## src/rtl/arb_pkg.sv

```systemverilog
// Shared types and constants for the 8-way round-robin arbiter.
package arb_pkg;

    localparam int N_REQ = 8;
    localparam int IDX_W = 3;

    typedef enum logic {
        IDLE  = 1'b0,
        GRANT = 1'b1
    } arb_state_e;

    // Rotate right so that bit 'sh' of the input lands at bit 0 of the result.
    function automatic logic [N_REQ-1:0] rotate_right(
        input logic [N_REQ-1:0] v,
        input logic [IDX_W-1:0] sh
    );
        logic [2*N_REQ-1:0] dbl;
        dbl = {v, v} >> sh;
        return dbl[N_REQ-1:0];
    endfunction

endpackage

```

## src/rtl/prio_encoder83.sv

```systemverilog
// Combinational 8:3 priority encoder; the lowest set bit wins.
module prio_encoder83
    import arb_pkg::*;
(
    input  logic [N_REQ-1:0] in_vec,
    output logic [IDX_W-1:0] out_idx,
    output logic             out_any
);

    always_comb begin
        out_idx = '0;
        for (int i = N_REQ - 1; i >= 0; i--) begin
            if (in_vec[i]) begin
                out_idx = IDX_W'(i);
            end
        end
    end

    assign out_any = |in_vec;

endmodule

```

## src/rtl/rr_arbiter8.sv

```systemverilog
// 8-requester round-robin arbiter with one-cycle grant latency and no preemption.
// Optional grant-length limit is enabled by defining ARB_TIMEOUT_EN.
module rr_arbiter8
    import arb_pkg::*;
#(
    parameter int TIMEOUT_CYCLES = 16
) (
    input  logic             clk,
    input  logic             rst,
    input  logic [N_REQ-1:0] iReq,
    input  logic             iRelease,
    output logic [N_REQ-1:0] oGnt,
    output logic [IDX_W-1:0] oGntIdx,
    output logic             oValid,
    output logic             oTimeout
);

    if (TIMEOUT_CYCLES < 2 || TIMEOUT_CYCLES > 255) begin : g_bad_timeout
        $error("rr_arbiter8: TIMEOUT_CYCLES must be within 2..255");
    end

    arb_state_e       state_q, state_d;
    logic [IDX_W-1:0] ptr_q, ptr_d;
    logic [N_REQ-1:0] gnt_q, gnt_d;
    logic [IDX_W-1:0] idx_q, idx_d;
    logic             valid_q, valid_d;

    logic [N_REQ-1:0] req_rot;
    logic [IDX_W-1:0] rel_idx;
    logic             req_any;
    logic [IDX_W-1:0] sel_idx;
    logic             normal_end;
    logic             limit_hit;

    // Rotating by ptr makes the requester at ptr the highest priority.
    assign req_rot = rotate_right(iReq, ptr_q);

    prio_encoder83 u_prio (
        .in_vec  (req_rot),
        .out_idx (rel_idx),
        .out_any (req_any)
    );

    assign sel_idx    = rel_idx + ptr_q;
    assign normal_end = iRelease || !iReq[idx_q];

`ifdef ARB_TIMEOUT_EN
    logic [7:0] cnt_q, cnt_d;
    logic       timeout_q, timeout_d;

    assign limit_hit = (cnt_q == 8'(TIMEOUT_CYCLES));
    assign oTimeout  = timeout_q;
`else
    assign limit_hit = 1'b0;
    assign oTimeout  = 1'b0;
`endif

    always_comb begin
        state_d = state_q;
        ptr_d   = ptr_q;
        gnt_d   = gnt_q;
        idx_d   = idx_q;
        valid_d = valid_q;
`ifdef ARB_TIMEOUT_EN
        cnt_d     = cnt_q;
        timeout_d = 1'b0;
`endif
        case (state_q)
            IDLE: begin
                gnt_d   = '0;
                idx_d   = '0;
                valid_d = 1'b0;
                if (req_any) begin
                    state_d = GRANT;
                    gnt_d   = N_REQ'(1) << sel_idx;
                    idx_d   = sel_idx;
                    valid_d = 1'b1;
`ifdef ARB_TIMEOUT_EN
                    cnt_d = 8'd1;
`endif
                end
            end
            GRANT: begin
                if (normal_end || limit_hit) begin
                    state_d = IDLE;
                    ptr_d   = idx_q + IDX_W'(1);
                    gnt_d   = '0;
                    idx_d   = '0;
                    valid_d = 1'b0;
`ifdef ARB_TIMEOUT_EN
                    cnt_d     = 8'd0;
                    timeout_d = limit_hit && !normal_end;
`endif
                end else begin
`ifdef ARB_TIMEOUT_EN
                    cnt_d = cnt_q + 8'd1;
`endif
                end
            end
            default: begin
                state_d = IDLE;
            end
        endcase
    end

    always_ff @(posedge clk) begin
        if (rst) begin
            state_q <= IDLE;
            ptr_q   <= '0;
            gnt_q   <= '0;
            idx_q   <= '0;
            valid_q <= 1'b0;
`ifdef ARB_TIMEOUT_EN
            cnt_q     <= 8'd0;
            timeout_q <= 1'b0;
`endif
        end else begin
            state_q <= state_d;
            ptr_q   <= ptr_d;
            gnt_q   <= gnt_d;
            idx_q   <= idx_d;
            valid_q <= valid_d;
`ifdef ARB_TIMEOUT_EN
            cnt_q     <= cnt_d;
            timeout_q <= timeout_d;
`endif
        end
    end

    assign oGnt    = gnt_q;
    assign oGntIdx = idx_q;
    assign oValid  = valid_q;

endmodule

```

## config.mk

```make
export PLATFORM = ihp-sg13g2
export DESIGN_NAME = rr_arbiter8
export DESIGN_NICKNAME = d
export VERILOG_FILES = /design/src/rtl/arb_pkg.sv /design/src/rtl/prio_encoder83.sv /design/src/rtl/rr_arbiter8.sv
export SDC_FILE = /design/constraint.sdc
export NUM_CORES = 1
export LEC_CHECK = 0
export CORE_MARGIN = 24
export CORE_UTILIZATION = 45
export CTS_CLUSTER_DIAMETER = 80
export DETAILED_ROUTE_END_ITERATION = 6
export DONT_BUFFER_PORTS = 1
export GPL_TIMING_DRIVEN = 0
export HOLD_SLACK_MARGIN = 0.06
export SLEW_MARGIN = 10
export SYNTH_ARGS = -nofsm -noshare
export SYNTH_HDL_FRONTEND = slang
export SYNTH_SLANG_ARGS = --single-unit
```

## constraint.sdc

```tcl
create_clock -name clk -period 3.9 [get_ports clk]
set_clock_uncertainty 0.2 [all_clocks]
set_input_delay 0.585 -clock clk [delete_from_list [all_inputs] [get_ports clk]]
set_output_delay 0.585 -clock clk [all_outputs]
set_load 0.01 [all_outputs]
```

==> results.txt, run 1 <==
----------------------------------------------------
[Route]
  Starting DRC count in detailed routing ... 81
  Sum of Metal4 wire segment lengths after detailed routing ... ~350 um
  Count of unresolved DRC violations after routing ... 0
  Total routed wirelength ... 5390 um
  Via density ... roughly 6.7
  Vias after detailed routing ... 1386
  Wire per inst ... 26.1 um
  Drt first pass iters ... 4
  Metal2 wire length ... 2620 um
  Post-detailed-route count of antenna-violating nets ... 0
  WL Metal3 ... 2410 um
  Highest Signal Layer ... Metal4

[Synthesis]
  Area leader, netlist ... dfrbpq_1
  Netlist Area Pre-Place ... 0.00276 mm2
  Synth Warn # ... 1
  Synthesized area per cell ... 15.3 um2
  #FFs+latches synth ... 16
  Top_reg_cell synth ... dfrbpq_1
  Synth area leaders ... dfrbpq_1 28%, mux4_1 11%, mux2_1 8.5%
  Sequential area share after synthesis ... 0.284
  Share of the synthesized area in the top cell type ... 0.284
  Synthesized netlist cell count ... 181
  Ranking of synthesized cells by instance count ... 20 x nand2_1, 20 x o21ai_1, 16 x dfrbpq_1
  Number of distinct standard cells referenced by the synthesized netlist ... 31

[Worst setup path]
  Worst setup SP type ... flop
  Type of the worst setup path ... reg2reg
  Longest individual stage delay on the worst path ... 310 ps
  Required @ worst endpoint ... around 3700 ps
  Critical Path Slowest Stage Cell ... nand4_1
  Worst setup EP type ... flop
  CP Max Fanout ... 8
  Cell breakdown of the critical path ... buf_16, buf_16, buf_1, buf_2, buf_1, mux2_1, a21oi_1, nor2b_1, a21o_1, o21ai_1, nand4_1, o21ai_1
  Arrival time of data at the critical path endpoint ... 2340 ps

[GRT]
  Maximum number of pins on one net before global-route repair ... 9
  Tot GR Track Use ... 0.0471
  Wire length of the first global-routing pass ... 8500 um
  Via count of the first global-routing pass ... 1356
  Total gr overflow ... 0
  Antenna violations before repair ... 0

[Clock network]
  Post-CTS Setup Repair Bufs ... 0
  Deepest level of the CTS H-tree ... 2
  Total clock sinks ... 16
  Worst-Skew Late Latency ... roughly 180 ps
  Clock tree from TritonCTS ... done
  Hold Buf Count CTS ... 0
  Post-CTS resize count ... 0
  Clock-pin slew on the worst setup and hold paths ... 30 ps
  Clock Path Buffers ... 2
  Master cell of the clock root buffer ... buf_4
  Cts bufs inserted ... 5

[Status]
  Result of the run ... finished, final reports clean

[STA]
  Worst slew pin tran ... 311 ps
  Pins Over Slew Limit ... 0
  Finish-stage setup viols ... 0
  Setup_tns ... 0 ps
  Max-fanout violation count ... 0
  Final number of hold-violating endpoints ... 0
  Worst hold slack ... 114 ps
  Highest clock rate ... 0.399 GHz
  Minimum clock period ... 2510 ps
  Period utilisation layout ... 0.643
  Relative slew slack ... 0.876
  RSZ-0062 raised after global routing ... false

[Floorplanning]
  Total die area ... 0.0160 mm2
  Number of cell rows ... 20
  Num tapcells ... 0
  DIE HEIGHT ... 126 um
  Top-level I/O count ... 24
  Horizontal die dimension ... 126 um
  Initial core utilization ... 0.467
  CORE AREA ... 0.00591 mm2

[Cells and area]
  Antenna diode instance count ... 0
  Fraction of final layout cells sized beyond drive strength 1 ... 0.0825
  Area growth from synthesis to layout ... 7.88%
  Post-route non-filler standard cell count ... roughly 210
  Post-layout net count ... approximately 220

[Placement]
  Post-DP HPWL ... 4460 um
  Placed insts ... roughly 200
  Last weighted congestion value of the routability-driven placer ... just under 0.5
  Number of input and output port buffers inserted ... 0

[Flow run]
  Number of violations of the max-capacitance limit ... 0

[Hold path]
  Worst hold-check path type ... reg2reg

[Pwr]
  Pleak ... 195 nW
  Peak VDD IR ... 848 uV
  Areal power density over the cells ... 172 mW/mm2

----------------------------------------------------
==> area by class of cell <==
type / count / area (um2)
tie cells: 17 / 123
flip-flops and latches: 16 / 784
inverters: 6 / 32.7
fillers: 350 / 2940
repair buffers: 5 / 36.3
clock buffers: 5 / 72.6
plain buffers: 8 / 142
multi-input cells: 149 / 1790
==> worst max-delay path, delay by kind of cell (launching register included) <==
family	cells	cell delay, ps
DFF	1	220
muxes	1	220
AOI/OAI and AO/OA	4	580
and+or+nand+nor	2	370
buffers and inverters	5	790
==> layer usage <==
| metal | GRT usage | up-vias |
|---|---|---|
| Metal4 | 0.00266 | 0 |
| Metal1 | - | 707 |
| Metal5 | 0 | - |
| Metal2 | 0.116 | 623 |
| Metal3 | 0.0748 | 56 |
==> final timing paths <==
path	startpoint	to	slack [ps]	cells past startpoint
max reg2reg	ptr_q[1]	oGnt[4]	1390	12
min reg2reg	oGnt[5]	oGnt[5]	110	2
min	oGnt[5]	oGnt[5]	110	2
max	ptr_q[1]	oGnt[4]	1390	12
==> kinds of logic (layout without fill, tap and decap cells) <==
kind of cell / after synthesis / in the layout / synth area share
AND/OR/NAND/NOR: 82 / 82 / 0.269
flip-flops: 16 / 16 / 0.284
buffers and inverters: 14 / 24 / 0.0631
other: 2 / 17 / 0.00526
XOR/XNOR: 2 / 2 / 0.0105
AO/OA/AOI/OAI: 40 / 40 / 0.144
multiplexers: 25 / 25 / 0.225
==> state kept, by name, indices dropped and copies added (netlist names) <==
signal / flops
oGntIdx: 3
state_q: 1
oValid: 1
ptr_q: 3
oGnt: 8
==> stage by stage <==
step | setup WS [ps] | instance area (um2) | utilization | power [W]
floorplan | 1890 | 2870 | - | 0.000398
global placement | 1680 | 2870 | 0.485 | 0.000422
detailed placement | 1400 | 2910 | 0.491 | 0.000430
CTS | 1380 | 2980 | 0.504 | 0.000514
global route | 1250 | 2980 | 0.504 | 0.000540
finish | 1390 | 2980 | 0.504 | 0.000511
==> where the power goes <==
group / internal (W) / switching [W] / total, W
clock: 0.0000469 / 0.0000360 / 0.0000830
combinational: 0.0000886 / 0.0000835 / 0.000172
sequential: 0.000244 / 0.0000124 / 0.000256
total: 0.000379 / 0.000132 / 0.000511
==> placed cells by master (no fill, tap or decap), types with 2 or more instances in the layout <==
master / instances
mux2_2: 4
a21oi_1: 9
nor2b_1: 5
or2_1: 5
buf_4: 5
mux4_1: 8
nand2_1: 20
nor2_1: 15
buf_2: 4
buf_1: 7
nand4_1: 2
nor3_1: 3
a21o_1: 8
nand3_1: 8
mux2_1: 13
a22oi_1: 3
o21ai_1: 20
dfrbpq_1: 16
and2_1: 4
nand3b_1: 5
tiehi: 16
nor4_1: 2
nand2b_1: 7
or4_1: 3
buf_16: 2
inv_1: 6
Power figures use the tool's default switching activity.
==> run 2: changes to the inputs <==
Clock period 3.9 ns to 2.2 ns, I/O delays scaled along.
==> run 2 against run 1 <==
Core utilization increased by 1.1 points. Critical path type unchanged. Highest routed layer unchanged. Wire length is 1.8% higher. Worst hold slack worse by 3.2 ps.
==> results.txt, run 2 (same netlist as run 1, synthesis figures left out) <==
----------------------------------------------------
[GRT]
  Via count of the first global-routing pass ... 1363
  Maximum number of pins on one net before global-route repair ... 9
  Wire length of the first global-routing pass ... 8550 um
  Tot GR Track Use ... 0.0475
  Total gr overflow ... 0
  Antenna violations before repair ... 0

[Route]
  Vias after detailed routing ... 1404
  Count of unresolved DRC violations after routing ... 0
  WL Metal3 ... 2440 um
  Highest Signal Layer ... Metal4
  Drt first pass iters ... 4
  Sum of Metal4 wire segment lengths after detailed routing ... 254 um
  Via density ... 6.69
  Wire per inst ... 26.1 um
  Starting DRC count in detailed routing ... 90
  Metal2 wire length ... 2780 um
  Post-detailed-route count of antenna-violating nets ... 0
  Total routed wirelength ... about 5500 um

[Pwr]
  Share of power burned in the clock network ... 0.160
  Net Sw Power ... 0.000237 W
  Total Power Consumption ... 0.000918 W
  Cell Int Power ... 0.000681 W
  Peak VDD IR ... around 1500 uV
  Comb power frac ... 0.346
  Pleak ... between 150 and 200 nW
  Areal power density over the cells ... 302 mW/mm2
  Switching Fraction ... 0.259
  Register share of total power ... 0.494

[Worst setup path]
  Largest delay share family, worst path ... buffers and inverters
  Buffering stage count on the worst path with inverters included ... 6
  Logic depth of the worst path, buffers included ... 13
  Arrival time of data at the critical path endpoint ... 1950 ps
  CP Max Fanout ... 8
  Reg2reg path depth ... 13
  Critical register-to-register path startpoint ... ptr_q[1]
  Required @ worst endpoint ... 2040 ps
  Type of the worst setup path ... reg2reg
  Cell breakdown of the critical path ... buf_16, buf_16, buf_4, buf_2, buf_4, mux2_1, a21oi_1, nor2b_1, a21o_1, o21ai_1, nand4_1, buf_4, o21ai_1
  Worst setup SP type ... flop
  Longest individual stage delay on the worst path ... roughly 220 ps
  Worst R2R End ... oGnt[4]
  Cell occurring most often along the worst timing path ... buf_4
  Worst setup EP type ... flop
  Slack of the worst reg-to-reg path ... 90 ps
  Critical Path Slowest Stage Cell ... dfrbpq_1

[Clock network]
  Master cell of the clock root buffer ... buf_4
  Clock Path Buffers ... 2
  Clock-pin slew on the worst setup and hold paths ... ~30 ps
  Worst-Skew Late Latency ... 180 ps
  Total clock sinks ... 16
  Cts bufs inserted ... 5
  Deepest level of the CTS H-tree ... 2
  Clock tree from TritonCTS ... done

[Cells and area]
  Post-route non-filler standard cell count ... between 200 and 250
  Fraction of final layout cells sized beyond drive strength 1 ... 0.100
  Final core occ ... 0.514
  Leading cell types in the layout, fill and taps excluded ... 20 x nand2_1, 20 x o21ai_1, 16 x dfrbpq_1, 16 x tiehi, 15 x nor2_1
  Antenna diode instance count ... 0
  Flip-flop count of the largest register, all copies and words added ... 8
  Post-layout net count ... 223
  Area growth from synthesis to layout ... 10.2%

[Floorplanning]
  DIE HEIGHT ... 126 um
  Total die area ... 0.0160 mm2
  Number of cell rows ... 20
  CORE AREA ... approximately 0.0059 mm2
  Initial core utilization ... 0.467
  Top-level I/O count ... 24
  Horizontal die dimension ... about 130 um
  Num tapcells ... 0

[Hold path]
  Count of cells along the worst hold path ... 3
  Hold Path Sink ... oGnt[0]
  Worst hold-check path type ... in2reg
  Startpoint of the lowest-slack hold path ... rst

[STA]
  Post-route worst setup slack ... 88.2 ps
  Worst hold slack ... 111 ps
  Worst slew pin tran ... between 200 and 250 ps
  Max-fanout violation count ... 0
  Relative slew slack ... 0.908
  Period utilisation layout ... 0.960
  Pins Over Slew Limit ... 0
  Highest clock rate ... 0.474 GHz
  Finish-stage setup viols ... 0
  RSZ-0062 raised after global routing ... false
  Final number of hold-violating endpoints ... 0
  Minimum clock period ... 2110 ps

[Placement]
  Placed insts ... around 200
  Number of input and output port buffers inserted ... 0
  Last weighted congestion value of the routability-driven placer ... 0.493
  Minimum setup slack after placement ... -305 ps
  Post-DP HPWL ... 4460 um

[Status]
  Result of the run ... finished, final reports clean

[Flow run]
  Number of violations of the max-capacitance limit ... 0

----------------------------------------------------
run 2: metrics by stage:
step	TNS, ps	cell area (um2)
after floorplan	0	2870
after CTS	0	3010
after global placement	0	2870
after detailed placement	-2120	2910
after global routing	0	3040
final	0	3040
run 2: worst max path at each step:
stage	to	start
5_1_grt	oGnt[6]	ptr_q[1]
4_1_cts	oGnt[3]	ptr_q[1]
6_report	oGnt[4]	ptr_q[1]
3_3_place_gp	oGnt[4]	ptr_q[1]
3_5_place_dp	oGnt[4]	ptr_q[1]
2_1_floorplan	oGntIdx[2]	ptr_q[1]
run 2: power by group through the flow:
stage | Combinational [W] | Clock [W] | Sequential, W
global route | 0.000343 | 0.000168 | 0.000458
CTS | 0.000308 | 0.000153 | 0.000456
finish | 0.000317 | 0.000147 | 0.000454
global placement | 0.000289 | 0 | 0.000459
floorplan | 0.000253 | 0 | 0.000452
detailed placement | 0.000301 | 0 | 0.000460
run 2: tightest hold or removal path, cell delays in order:
cell     delay, ps
nor2_1          40
nand2_1         40
o21ai_1         40
run 2: per-layer routing:
metal | track usage | vias to the layer above
Metal1 | - | 714
Metal2 | 0.117 | 636
Metal3 | 0.0757 | 54
Metal4 | 0.00177 | 0
Metal5 | 0 | -
run 2: timing repair:
action	in CTS	in global routing
setup buffers	1	2
pin swaps	2	1
hold buffers	1	0
resized for setup	2	3
endpoints found under the setup margin	10	9
hold endpoints to repair	6	0
run 2: cell type report:
cell class	count	area, um2
inverter	6	32.7
multi-input combinational	149	1790
timing repair buffer	9	96.2
fill	350	2870
sequential	16	784
clock buffer	5	72.6
buffer	8	142
tie	17	123
